--- src/rtl/rx_word_aligner_if.sv ---
// rtl/rx_word_aligner_if.sv - stream and status bundle for rx_word_aligner
//
// Purpose: groups the raw GT-side inputs, the realign request, the aligned
// outputs and the statistics outputs of rx_word_aligner into one bundle.
// Signals:
//   realign_i        realignment request (acted on at its rising edge)
//   rx_data_i[15:0]  raw received data
//   rx_k_i[1:0]      raw K flags (bit 1 -> [15:8], bit 0 -> [7:0])
//   rx_data_o[15:0]  aligned data
//   rx_k_o[1:0]      aligned K flags
//   aligned_o        high while locked
//   byte_swap_o      1 when the byte-swap path is selected
//   realign_cnt_o    lock-loss counter (0 unless stats are built)
//   comma_err_cnt_o  wrong-lane comma counter (0 unless stats are built)
// Modports: master drives the raw side, slave is the aligner.
interface rx_word_aligner_if;
  logic        realign_i;
  logic [15:0] rx_data_i;
  logic [1:0]  rx_k_i;
  logic [15:0] rx_data_o;
  logic [1:0]  rx_k_o;
  logic        aligned_o;
  logic        byte_swap_o;
  logic [15:0] realign_cnt_o;
  logic [15:0] comma_err_cnt_o;

  modport master (
    output realign_i, rx_data_i, rx_k_i,
    input  rx_data_o, rx_k_o, aligned_o, byte_swap_o, realign_cnt_o, comma_err_cnt_o
  );

  modport slave (
    input  realign_i, rx_data_i, rx_k_i,
    output rx_data_o, rx_k_o, aligned_o, byte_swap_o, realign_cnt_o, comma_err_cnt_o
  );
endinterface

--- src/rtl/rx_word_aligner.sv ---
// rtl/rx_word_aligner.sv - 16-bit receive word aligner with comma lock FSM
//
// Purpose: locks onto the lane position of the IDLE comma in a 2-byte
// 8b/10b-decoded stream and byte-swaps the stream when the comma arrives in
// the low byte. The output is word aligned with a constant 2-cycle latency;
// aligned_o qualifies it while the FSM is LOCKED.
// Ports:
//   usrclk_i  user clock, the only clock
//   rst_i     asynchronous active-high reset
//   bus       rx_word_aligner_if.slave (raw in, aligned out, status)
// Optional feature: define RX_WORD_ALIGNER_STATS_EN to build the saturating
// lock-loss and wrong-lane comma counters; otherwise those ports read 0.
module rx_word_aligner #(
  parameter logic [15:0] g_IDLE         = 16'hbc95,
  parameter int          g_ACQUIRE_CNT  = 3,
  parameter int          g_LOSS_CNT     = 4,
  parameter int          g_IDLE_TIMEOUT = 1024
) (
  input  logic            usrclk_i,
  input  logic            rst_i,
  rx_word_aligner_if.slave bus
);

  localparam logic [1:0] S_HUNT   = 2'd0;
  localparam logic [1:0] S_VERIFY = 2'd1;
  localparam logic [1:0] S_LOCKED = 2'd2;

  localparam logic [7:0]  ACQ_LAST  = 8'(g_ACQUIRE_CNT - 1);
  localparam logic [7:0]  LOSS_LAST = 8'(g_LOSS_CNT - 1);
  localparam logic [15:0] TMO_LAST  = 16'(g_IDLE_TIMEOUT - 1);
  localparam logic [1:0]  LOCK_FROM_HUNT = (g_ACQUIRE_CNT == 1) ? S_LOCKED : S_VERIFY;

  logic [1:0]  state;
  logic        swap;
  logic [7:0]  acq;
  logic [7:0]  loss;
  logic [15:0] tmo;
  logic [15:0] d1;
  logic [1:0]  k1;
  logic [15:0] out_d;
  logic [1:0]  out_k;
  logic        rq1;
  logic        rq2;

  logic lane1_comma;
  logic lane0_comma;
  logic good_comma;
  logic bad_comma;
  logic realign_edge;
  logic loss_hit;
  logic tmo_hit;

  assign lane1_comma = (bus.rx_k_i == 2'b10) && (bus.rx_data_i == g_IDLE);
  assign lane0_comma = (bus.rx_k_i == 2'b01) && (bus.rx_data_i[7:0] == g_IDLE[15:8]);
  assign good_comma  = swap ? lane0_comma : lane1_comma;
  assign bad_comma   = swap ? lane1_comma : lane0_comma;

  // Edge detect works on the registered request, so the action lands one
  // cycle after the request is first sampled.
  assign realign_edge = rq1 & ~rq2;

  assign loss_hit = bad_comma && (loss == LOSS_LAST);
  // Timeout counts every locked cycle that lacks a correct-lane comma.
  assign tmo_hit  = !good_comma && (tmo == TMO_LAST);

  always_ff @(posedge usrclk_i or posedge rst_i) begin
    if (rst_i) begin
      d1    <= '0;
      k1    <= '0;
      out_d <= '0;
      out_k <= '0;
    end else begin
      d1 <= bus.rx_data_i;
      k1 <= bus.rx_k_i;
      // Swap path takes the low byte of the previous word and the high byte
      // of the current one, so both paths see the same 2-cycle latency.
      if (swap) begin
        out_d <= {d1[7:0], bus.rx_data_i[15:8]};
        out_k <= {k1[0], bus.rx_k_i[1]};
      end else begin
        out_d <= d1;
        out_k <= k1;
      end
    end
  end

  always_ff @(posedge usrclk_i or posedge rst_i) begin
    if (rst_i) begin
      state <= S_HUNT;
      swap  <= 1'b0;
      acq   <= '0;
      loss  <= '0;
      tmo   <= '0;
      rq1   <= 1'b0;
      rq2   <= 1'b0;
    end else begin
      rq1 <= bus.realign_i;
      rq2 <= rq1;
      if (realign_edge) begin
        state <= S_HUNT;
        acq   <= '0;
        loss  <= '0;
        tmo   <= '0;
      end else begin
        case (state)
          S_HUNT: begin
            if (lane1_comma || lane0_comma) begin
              swap  <= lane0_comma;
              acq   <= 8'd1;
              loss  <= '0;
              tmo   <= '0;
              state <= LOCK_FROM_HUNT;
            end
          end
          S_VERIFY: begin
            if (good_comma) begin
              if (acq == ACQ_LAST) begin
                state <= S_LOCKED;
                loss  <= '0;
                tmo   <= '0;
              end else begin
                acq <= acq + 8'd1;
              end
            end else if (bad_comma) begin
              swap <= ~swap;
              acq  <= 8'd1;
            end
          end
          S_LOCKED: begin
            if (loss_hit || tmo_hit) begin
              state <= S_HUNT;
              acq   <= '0;
              loss  <= '0;
              tmo   <= '0;
            end else if (good_comma) begin
              loss <= '0;
              tmo  <= '0;
            end else begin
              if (bad_comma) loss <= loss + 8'd1;
              tmo <= tmo + 16'd1;
            end
          end
          default: begin
            state <= S_HUNT;
            acq   <= '0;
            loss  <= '0;
            tmo   <= '0;
          end
        endcase
      end
    end
  end

  assign bus.rx_data_o   = out_d;
  assign bus.rx_k_o      = out_k;
  assign bus.aligned_o   = (state == S_LOCKED);
  assign bus.byte_swap_o = swap;

`ifdef RX_WORD_ALIGNER_STATS_EN
  logic [15:0] realign_cnt;
  logic [15:0] comma_err_cnt;
  logic        lock_drop;
  logic        err_seen;

  // Any exit from LOCKED, including a realign request, is one lock loss.
  assign lock_drop = (state == S_LOCKED) && (realign_edge || loss_hit || tmo_hit);
  assign err_seen  = (state == S_LOCKED) && bad_comma && !realign_edge;

  always_ff @(posedge usrclk_i or posedge rst_i) begin
    if (rst_i) begin
      realign_cnt   <= '0;
      comma_err_cnt <= '0;
    end else begin
      if (lock_drop && (realign_cnt != 16'hffff))
        realign_cnt <= realign_cnt + 16'd1;
      if (err_seen && (comma_err_cnt != 16'hffff))
        comma_err_cnt <= comma_err_cnt + 16'd1;
    end
  end

  assign bus.realign_cnt_o   = realign_cnt;
  assign bus.comma_err_cnt_o = comma_err_cnt;
`else
  assign bus.realign_cnt_o   = 16'd0;
  assign bus.comma_err_cnt_o = 16'd0;
`endif

endmodule

--- src/flat_wrapper.sv ---
// flat-port wrapper written by rule: the top's interface ports become plain ports
module rx_word_aligner_flat 
#(
  parameter logic [15:0] g_IDLE         = 16'hbc95,
  parameter int          g_ACQUIRE_CNT  = 3,
  parameter int          g_LOSS_CNT     = 4,
  parameter int          g_IDLE_TIMEOUT = 1024
)
  (usrclk_i, rst_i, bus_realign_i, bus_rx_data_i, bus_rx_k_i, bus_rx_data_o, bus_rx_k_o, bus_aligned_o, bus_byte_swap_o, bus_realign_cnt_o, bus_comma_err_cnt_o);
  rx_word_aligner_if bus_i ();
  input  logic usrclk_i;
  input  logic rst_i;
  input wire logic [$bits(bus_i.realign_i)-1:0] bus_realign_i;
  input wire logic [$bits(bus_i.rx_data_i)-1:0] bus_rx_data_i;
  input wire logic [$bits(bus_i.rx_k_i)-1:0] bus_rx_k_i;
  output wire logic [$bits(bus_i.rx_data_o)-1:0] bus_rx_data_o;
  output wire logic [$bits(bus_i.rx_k_o)-1:0] bus_rx_k_o;
  output wire logic [$bits(bus_i.aligned_o)-1:0] bus_aligned_o;
  output wire logic [$bits(bus_i.byte_swap_o)-1:0] bus_byte_swap_o;
  output wire logic [$bits(bus_i.realign_cnt_o)-1:0] bus_realign_cnt_o;
  output wire logic [$bits(bus_i.comma_err_cnt_o)-1:0] bus_comma_err_cnt_o;
  assign bus_i.realign_i = bus_realign_i;
  assign bus_i.rx_data_i = bus_rx_data_i;
  assign bus_i.rx_k_i = bus_rx_k_i;
  assign bus_rx_data_o = bus_i.rx_data_o;
  assign bus_rx_k_o = bus_i.rx_k_o;
  assign bus_aligned_o = bus_i.aligned_o;
  assign bus_byte_swap_o = bus_i.byte_swap_o;
  assign bus_realign_cnt_o = bus_i.realign_cnt_o;
  assign bus_comma_err_cnt_o = bus_i.comma_err_cnt_o;
  rx_word_aligner #(.g_IDLE(g_IDLE), .g_ACQUIRE_CNT(g_ACQUIRE_CNT), .g_LOSS_CNT(g_LOSS_CNT), .g_IDLE_TIMEOUT(g_IDLE_TIMEOUT)) u_core (.usrclk_i(usrclk_i), .rst_i(rst_i), .bus(bus_i));
endmodule
--- config.mk ---
export PLATFORM = asap7
export DESIGN_NAME = rx_word_aligner_flat
export DESIGN_NICKNAME = d
export VERILOG_FILES = /design/src/rtl/rx_word_aligner_if.sv /design/src/rtl/rx_word_aligner.sv /design/src/flat_wrapper.sv
export SDC_FILE = /design/constraint.sdc
export NUM_CORES = 1
export LEC_CHECK = 0
export BUFFER_PORTS_ARGS = -buffer_cell BUFx2_ASAP7_75t_R
export CAP_MARGIN = 10
export CORE_MARGIN = 1
export CORE_UTILIZATION = 30
export CORNER = BC
export DETAILED_ROUTE_END_ITERATION = 10
export GPL_TIMING_DRIVEN = 0
export PLACE_DENSITY_LB_ADDON = 0.05
export SYNTH_ARGS = -nofsm -noshare
export SYNTH_HDL_FRONTEND = slang
export SYNTH_SLANG_ARGS = --single-unit
--- constraint.sdc ---
# times in ps, capacitances in fF
create_clock -name usrclk_i -period 480 [get_ports usrclk_i]
set_input_delay 48 -clock usrclk_i [delete_from_list [all_inputs] [get_ports usrclk_i]]
set_output_delay 48 -clock usrclk_i [all_outputs]
set_load 0.5 [all_outputs]
==> results of run 1 <==
power by group:
group / total, mW / internal, mW / switching, mW
combinational: 0.226 / 0.0954 / 0.131
sequential: 0.211 / 0.192 / 0.0194
clock: 0.179 / 0.0946 / 0.0843
logic make-up (layout without fill, tap and decap cells):
| family | Yosys count | count (layout) | synth area share [%] |
|---|---|---|---|
| AO/OA/AOI/OAI | 96 | 96 | 19.8 |
| buffers and inverters | 100 | 177 | 10.5 |
| flip-flops | 73 | 73 | 49.4 |
| other | 2 | 105 | 0.156 |
| AND/OR/NAND/NOR | 117 | 117 | 20.3 |
placed cells by master, fill, tap and decap left out, drive strengths merged:
cell type and count:
BUF 119, DFFASRHQN 73, TIEHI 73, INV 58, TIELO 32, AO21 28, OA21 22, OR3 19
NAND2 18, AND2 18, OAI21 16, AND4 14, NOR2 13, AND3 12, OR2 11, AOI211 7
AOI21 6, OAI22 6, AND5 6, OA211 4, AO31 2, OR5 2, OR4 2, NOR3 2
AO211 1, OA22 1, AO22 1, AO221 1, AO32 1
cell type report:
class	instances	area, um2	share of cell area, %
plain buffers	45	3.46	4.91
clock buffers	13	1.74	2.46
multi-input cells	213	22.4	31.9
tie cells	105	4.59	6.52
well taps	100	2.92	4.14
inverters	55	2.42	3.44
clock inverters	3	0.233	0.331
repair buffers	61	4.94	7.02
flip-flops and latches	73	27.7	39.3
metal layers:
layer	up-vias	part of all wire [%]	track usage, %
M1	1520	-	-
M2	2154	42	13.7
M3	155	48	11.5
M4	43	6.2	1.85
M5	2	3.2	2.09
M6	0	0.087	0
M7	-	0	0
worst max-delay path by stage:
stage                           from  cells past startpoint              to
floorplan           bus_rx_data_i[1]                      8  u_core.loss[1]
global placement    bus_rx_data_i[1]                      9  u_core.loss[5]
detailed placement  bus_rx_data_i[1]                      9  u_core.loss[5]
CTS                   u_core.loss[5]                      9  u_core.loss[7]
global route           u_core.tmo[0]                      8  u_core.loss[5]
finish                 u_core.tmo[0]                      7  u_core.tmo[15]
sequential cells by signal, summed over array words and instances (netlist names), 2 cells and up:
name	count
u_core.d1	16
u_core.loss	8
u_core.tmo	16
u_core.bus.rx_data_o	16
u_core.acq	8
u_core.state	2
u_core.bus.rx_k_o	2
u_core.k1	2
timing repair:
| action | CTS | global route |
|---|---|---|
| setup endpoints to repair | 0 | 0 |
| hold buffers | 17 | 2 |
| endpoints found under the hold margin | 17 | 2 |
through the flow:
stage                     instances  instance area [um2]  power [mW]  util (%)
final                           668                 70.4       0.617      38.3
after CTS                       666                 70.3       0.623      38.2
after floorplan                 491                 60.6       0.402         -
after global routing            668                 70.4       0.643      38.3
after global placement          631                 66.4       0.438      36.1
after detailed placement        633                 67.1       0.440      36.5
critical path: cells and delay by family, from the launching register on:
family,cells,cell delay [ps]
and+or+nand+nor,6,180
DFF,1,51
AOI/OAI and AO/OA,1,10
==> flow_summary.ini, run 1 <==
[cells_and_area]
antennaDiodeCount = 0
syn2layout_area_growth_pct = 25.6
drive_above_1_share_pct = 33.3
fin_nets = 584
fillCellCount = 916

[drt]
antenna_left = 0
m4_length_um = 72
viasPerCell = 5.80
wl_m3_um = 558
wire_per_inst_um = 1.73
drcViolationCount = 0
drt-initial-drc-count = 89
vias = 3874
drt_pre_antenna_iters = 4
wl_m2_um = 486
wl_um = 1160

[global_routing]
grt_max_degree = 31
grt_first_pass_wirelength_um = 1830
grt_overflow_total = 0
grt_use_total_pct = 5.95
grt_pass1_vias = 3666

[sta]
clock_skew_ps = 3.13
hold_ws_ps = 9.90
hold_viol = 0
slew_headroom_pct = 75.7
period_needed_ps = 257
period_share_pct = 53.6
setup_violations = 0
max_freq_mhz = 3890
slew_viol_final = 0
fin_setup_tns_ps = 0
rsz0062_at_grt = false
tightestPinTransition_ps = 77.6
fin_ws_ps = 223

[hold_path]
min-delay-start = bus_realign_i
hold_path_class = in2reg
worstHoldPathCells = 2
min_to = u_core.rq1

[synth]
synthDistinctLibCells = 39
ys_top_cells_by_count = DFFASRHQNx1, INVx1, BUFx2
async_flop_share_pct = 100
ys_ff_latch = 73
netlist_instances = 388
synth_ff_type = DFFASRHQNx1
synth_area_leaders = DFFASRHQNx1, BUFx2, INVx1, AO21x1, OA21x2
ys_seq_area_share_pct = 49.4
synth_most_common_cell = DFFASRHQNx1
synth_top_cell_area_share_pct = 49.4
synth_area_um2 = 56.1
synth_top_area_cell = DFFASRHQNx1
syn_area_per_cell_um2 = 0.144
ys.warnings.count = 1

[critical_path]
crit_top_cell = OR2x2
r2r_start = u_core.tmo[0]
required_ps = 514
slowest_delay_ps = 51
worst_setup_path_start_kind = register
slowest_stage = DFFASRHQNx1
cp_max_fo = 6
crit_chain = OR3x4, OR2x2, OR5x1, OR2x2, OR3x1, OAI21x1, AND3x2
cp-end-kind = register
rrSetupSlack_ps = 223
critPathKind = reg2reg
cp.arrival_ps = 292
reg2reg_to = u_core.tmo[15]
rr_worst_depth = 7

[clock_network]
cts_setup_buffers = 0
cts_buffers = 9
clock-sinks = 73
cts_resized = 0
worstSkewPairLatency_ps = 48
cts_buffer_depth = 2
htreeDepth = 3
cts_tree = done
cts-root-buf = BUFx4
path_clk_slew_ps = 17

[placement]
dp_hpwl_um = 864
gp_congestion = 0.537
port_buffers = 40
dp_slack_ps = 206

[floorplanning]
initial_core_util_pct = 30.5
io_pins = 73
die_w_um = 15.7
coreArea_um2 = 184
die_y_um = 15.7
die_area_um2 = 246
row_count = 50

[power_and_ir_drop]
vdd_drop_max_v = 0.00184
pwr_density_cell_mw_per_mm2 = 8760
leakage_nw = 32.8

[run]
drv_cap = 0

[outcome]
status = completed
Note: power is estimated with default switching activity, not from simulation.
==> run 2, diff against run 1 <==
==> constraint.sdc (replaced) <==
# times in ps, capacitances in fF
create_clock -name usrclk_i -period 240 [get_ports usrclk_i]
set_input_delay 24 -clock usrclk_i [delete_from_list [all_inputs] [get_ports usrclk_i]]
set_output_delay 24 -clock usrclk_i [all_outputs]
set_load 0.5 [all_outputs]
==> run 2 against run 1 <==
Count of clock-buffer cells in the layout is 3 lower. Via count is 7.6% higher. Combinational power is 130% higher. Highest routed layer is now M5. Largest cell class unchanged. Maximum frequency is 9.2% higher. Critical endpoint unchanged.
==> flow_summary.ini, run 2 (same netlist as run 1, synthesis figures left out) <==
[outcome]
status = completed

[clock_network]
worstSkewPairLatency_ps = 48
cts_tree = done
cts_buffer_depth = 2
cts_buffers = 9
clock-sinks = 73
cts-root-buf = BUFx4
path_clk_slew_ps = 20
htreeDepth = 3

[global_routing]
grt_first_pass_wirelength_um = 1890
grt_max_degree = 34
grt_pass1_vias = 3954
grt_overflow_total = 0
grt_use_total_pct = 6.10

[drt]
drt_pre_antenna_iters = 3
vias = 4169
viasPerCell = 5.73
drcViolationCount = 0
wire_per_inst_um = 1.65
antenna_left = 0
wl_um = 1200
drt-initial-drc-count = 94
wl_m2_um = 497
m4_length_um = 79
wl_m3_um = 591

[sta]
period_share_pct = 98.1
setup_violations = 0
tightestPinTransition_ps = 55.2
rsz0062_at_grt = true
period_needed_ps = 235
fin_setup_tns_ps = 0
slew_viol_final = 0
max_freq_mhz = 4250
hold_viol = 0
clock_skew_ps = 3.41
slew_headroom_pct = 82.7

[cells_and_area]
antennaDiodeCount = 0
final_cell_mix = BUFx2, DFFASRHQNx1, TIEHIx1
fillCellCount = 981
final_common_cell = BUFx2
fin_nets = 643
multi_input_area_um2 = 22.6
drive_above_1_share_pct = 39.9
fin_area_um2 = 75.0
seq_area_um2 = 27.7
syn2layout_area_growth_pct = 33.7

[critical_path]
critPathKind = reg2reg
cp.arrival_ps = 272
cp-end-kind = register
required_ps = 277
r2r_start = u_core.tmo[1]
worst_setup_path_start_kind = register
crit_start = u_core.tmo[1]
cp_max_fo = 5
rr_worst_depth = 7

[floorplanning]
initial_core_util_pct = 30.5
die_y_um = 15.7
die_w_um = 15.7
die_area_um2 = 246
io_pins = 73
coreArea_um2 = 184
row_count = 50

[power_and_ir_drop]
vdd_drop_max_v = 0.00369
leakage_nw = 36.9
pwr_density_cell_mw_per_mm2 = 16400

[hold_path]
min-delay-start = bus_rx_data_i[14]
hold_path_class = in2reg
worstHoldPathCells = 3

[run]
drv_cap = 0

[placement]
dp_hpwl_um = 835
gp_congestion = 0.528
port_buffers = 40
placed_area_um2 = 67.1
run 2: changes by cell type in the layout (fill, tap and decap cells not counted), sizes merged:
| cell | delta |
|---|---|
| BUF | +56 |
| INV | +2 |
| CKINVDC | +1 |
run 2: routing by layer:
metal  vias up  part of all wire [%]  global-route usage (%)
M7           -                     0                       0
M6           0                     0                       0
M5           0                   2.7                    1.82
M4          39                   6.6                    2.25
M3         155                    49                    12.6
M2        2338                    41                    13.0
M1        1637                     -                       -
run 2: final timing paths:
path | to | slack, ps
hold reg to reg | u_core.rq2 | 39
setup / recovery | u_core.tmo[15] | 5
hold / removal | u_core.bus.rx_data_o[6] | 4
max in group asynchronous | u_core.d1[3] | 178
setup reg to reg | u_core.tmo[15] | 5
min in group asynchronous | u_core.bus.rx_data_o[6] | 7
run 2: through the flow:
stage,utilization [%],hold WS (ps),instances,power [mW],worst slack [ps]
6_report,40.8,3.73,727,1.23,4.57
2_1_floorplan,-,14.0,491,0.804,2.61
3_5_place_dp,36.5,25.2,633,0.877,-13.1
4_1_cts,40.4,0.0443,719,1.22,1.68
3_3_place_gp,36.1,25.1,631,0.875,-14.4
5_1_grt,40.8,0.386,727,1.28,-0.680
run 2: area by class of cell:
cell class,count,area share [%]
Buffer,44,4.51
Clock buffer,10,1.32
Clock inverter,6,0.953
Inverter,55,3.23
Multi-Input combinational cell,213,30.1
Sequential cell,73,36.9
Tap cell,100,3.89
Tie cell,105,6.13
Timing Repair Buffer,121,12.9
run 2: worst max-delay path, stage by stage (launching register included):
cell	delay (ps)
DFFASRHQNx1	49
OR3x4	40
OR2x2	22
OR5x1	30
OR2x2	22
OR3x1	27
OAI21x1	11
AND3x2	21
run 2: what timing repair did:
item / in CTS / in global routing
hold buffers: 55 / 2
resized for setup: 2 / 0
endpoints found under the setup margin: 15 / 11
setup buffers: 16 / 6
pin swaps: 3 / 5
endpoints found under the hold margin: 38 / 2
run 2: where the power goes:
part,leakage [nW],switching (mW),internal [mW]
clock,1.10,0.181,0.111
combinational,27.7,0.286,0.238
sequential,8.11,0.0281,0.383
==> run 3, diff against run 2 <==
--- a/config.mk
+++ b/config.mk
@@ -5,6 +5,7 @@
 export SDC_FILE = /design/constraint.sdc
 export NUM_CORES = 1
 export LEC_CHECK = 0
+export ABC_AREA = 1
 export BUFFER_PORTS_ARGS = -buffer_cell BUFx2_ASAP7_75t_R
 export CAP_MARGIN = 10
 export CORE_MARGIN = 1
==> run 3 against run 2 <==
Highest routed layer unchanged. Worst setup slack improved by 7.6 ps. Register-to-register slack improved by 8 ps. Non-clock buffer count fell by 23. Hold slack got worse by 0.62 ps.
==> flow_summary.ini, run 3 <==
[outcome]
status = completed

[sta]
clock_skew_ps = 3.76
hold_viol = 0
period_share_pct = 94.9
tightestPinTransition_ps = 140
fin_ws_ps = 12.1
setup_violations = 0
rsz0062_at_grt = false
period_needed_ps = 228
max_freq_mhz = 4390
slew_headroom_pct = 56.3
slew_viol_final = 0
hold_ws_ps = 3.11
fin_setup_tns_ps = 0

[synth]
synth_ff_type = DFFASRHQNx1
netlist_instances = 456
synthDistinctLibCells = 35
ys.warnings.count = 1
synth_top_area_cell = DFFASRHQNx1
ys_ff_latch = 73
synth_top_cell_area_share_pct = 43.1
synthXorXnorAreaFrac_pct = 6.00
synth_comb_area_leader = simple AND/OR/NAND/NOR gates
ys_top_cells_by_count = DFFASRHQNx1, INVx1, NAND2x1
async_flop_share_pct = 100
syn_area_per_cell_um2 = 0.141
synth_fa_ha_area_share_pct = 0
synth_area_um2 = 64.2
synth_compound_area_share_pct = 12.3
synth_area_leaders = DFFASRHQNx1, NAND2x1, NOR2x1, INVx1, BUFx2
ys_seq_area_share_pct = 43.1
synthSimpleGateAreaFrac_pct = 28.2
synth_most_common_cell = DFFASRHQNx1

[cells_and_area]
final_common_cell = BUFx2
antennaDiodeCount = 0
fillCellCount = 1093
seq_area_um2 = 27.7
multi_input_area_um2 = 29.9
fin_area_um2 = 81.3
final_cell_mix = BUFx2, DFFASRHQNx1, TIEHIx1
syn2layout_area_growth_pct = 26.7
drive_above_1_share_pct = 37.6
fin_nets = 691

[power_and_ir_drop]
clockPowerShare_pct = 18.6
leakage_nw = 41.1
netSwitchingFraction_pct = 42.6
vdd_drop_max_v = 0.00421
combPwrFrac_pct = 49.6
p_seq_share_pct = 31.7
switchingPower_mw = 0.666
pwr_density_cell_mw_per_mm2 = 19200
p_int_mw = 0.898

[floorplanning]
io_pins = 73
die_y_um = 16.6
initial_core_util_pct = 30.8
row_count = 53
die_w_um = 16.6
die_area_um2 = 276
coreArea_um2 = 209

[drt]
drt-initial-drc-count = 104
wl_um = 1200
wire_per_inst_um = 1.54
drt_pre_antenna_iters = 3
viasPerCell = 5.37
vias = 4193
drcViolationCount = 0
antenna_left = 0

[placement]
placed_area_um2 = 75.0
dp_slack_ps = -3.88
port_buffers = 40
dp_hpwl_um = 893
gp_congestion = 0.512

[global_routing]
grt_max_degree = 38
grt_overflow_total = 0
grt_first_pass_wirelength_um = 1960
grt_pass1_vias = 4055
grt_use_total_pct = 5.53

[clock_network]
cts_buffer_depth = 2
cts_tree = done
path_clk_slew_ps = 20
htreeDepth = 3
cts_buffers = 9
cts-root-buf = BUFx4
worstSkewPairLatency_ps = 48
clock-sinks = 73

[critical_path]
cp.arrival_ps = 262
required_ps = 274
rrSetupSlack_ps = 12
cp_max_fo = 10
critPathKind = reg2reg
worst_setup_path_start_kind = register
cp-end-kind = register

[hold_path]
hold_path_class = in2reg

[run]
drv_cap = 0
run 3: changes by cell type in the layout (fill, tap and decap cells not counted), moves of 10 or more:
cell | before | now
NAND2x1 | 18 | 52
NOR2x1 | 13 | 45
XOR2x2 | 0 | 16
BUFx2 | 138 | 123
OA21x2 | 22 | 7
OR3x1 | 16 | 1
AOI21x1 | 6 | 20
NAND2x2 | 0 | 13
BUFx3 | 22 | 12
run 3: path summary, 6_finish.rpt:
check | from | endpoint | cells after the start
max | u_core.tmo[0] | u_core.acq[0] | 10
min | bus_rx_data_i[2] | u_core.d1[2] | 3
max reg2reg | u_core.tmo[0] | u_core.acq[0] | 10
min reg2reg | u_core.k1[0] | u_core.bus.rx_k_o[1] | 1
max in group asynchronous | rst_i | u_core.state[0] | 4
min in group asynchronous | rst_i | u_core.bus.rx_data_o[2] | 3
run 3: worst max-delay path, stage by stage (launching register included):
cell and delay (ps):
DFFASRHQNx1 51, NOR2x2 17, NAND2x2 17, NOR2x2 15, NAND2x2 18, NOR2x1 14
OAI21x1 8, AOI21x1 16, BUFx3 25, AO21x1 20, NAND2x1 8
run 3: power by group through the flow:
| stage | combinational (mW) | sequential, mW | clock, mW |
|---|---|---|---|
| after global placement | 0.721 | 0.511 | 0 |
| final | 0.776 | 0.496 | 0.291 |
| after detailed placement | 0.724 | 0.510 | 0 |
| after CTS | 0.758 | 0.497 | 0.300 |
| after global routing | 0.822 | 0.500 | 0.314 |
| after floorplan | 0.573 | 0.507 | 0 |
run 3: per-layer routing:
layer	GRT usage (%)	routed length, um
M3	11.1	593
M2	12.4	508
M4	1.25	50
M5	2.29	50
M7	0	0
M6	0	0
run 3: what timing repair did:
| item | CTS | global route |
|---|---|---|
| setup endpoints to repair | 19 | 20 |
| hold endpoints to repair | 29 | 3 |
| hold buffers | 44 | 3 |
| gates resized for setup | 0 | 3 |
| pin swaps | 0 | 2 |
| setup buffers | 4 | 9 |
| gates cloned | 0 | 0 |
run 3: through the flow:
step / util, % / power [mW] / instances
after floorplan: - / 1.08 / 559
after global placement: 35.8 / 1.23 / 705
after detailed placement: 36.0 / 1.23 / 706
after CTS: 38.4 / 1.55 / 769
after global routing: 39.0 / 1.64 / 781
final: 39.0 / 1.56 / 781
run 3: cell type report:
type / instances / share of cell area [%]
Clock buffer: 10 / 1.22
Inverter: 70 / 3.98
Tie cell: 105 / 5.65
Timing Repair Buffer: 101 / 9.81
Buffer: 41 / 4.11
Multi-Input combinational cell: 269 / 36.8
Sequential cell: 73 / 34.0
Clock inverter: 6 / 0.628
Tap cell: 106 / 3.80
run 3: logic make-up after synthesis:
family                    after synthesis
buffers and inverters                 112
DFF                                    73
AOI/OAI and AO/OA                      70
other                                   2
xor gates and xnor gates               24
and+or+nand+nor                       175
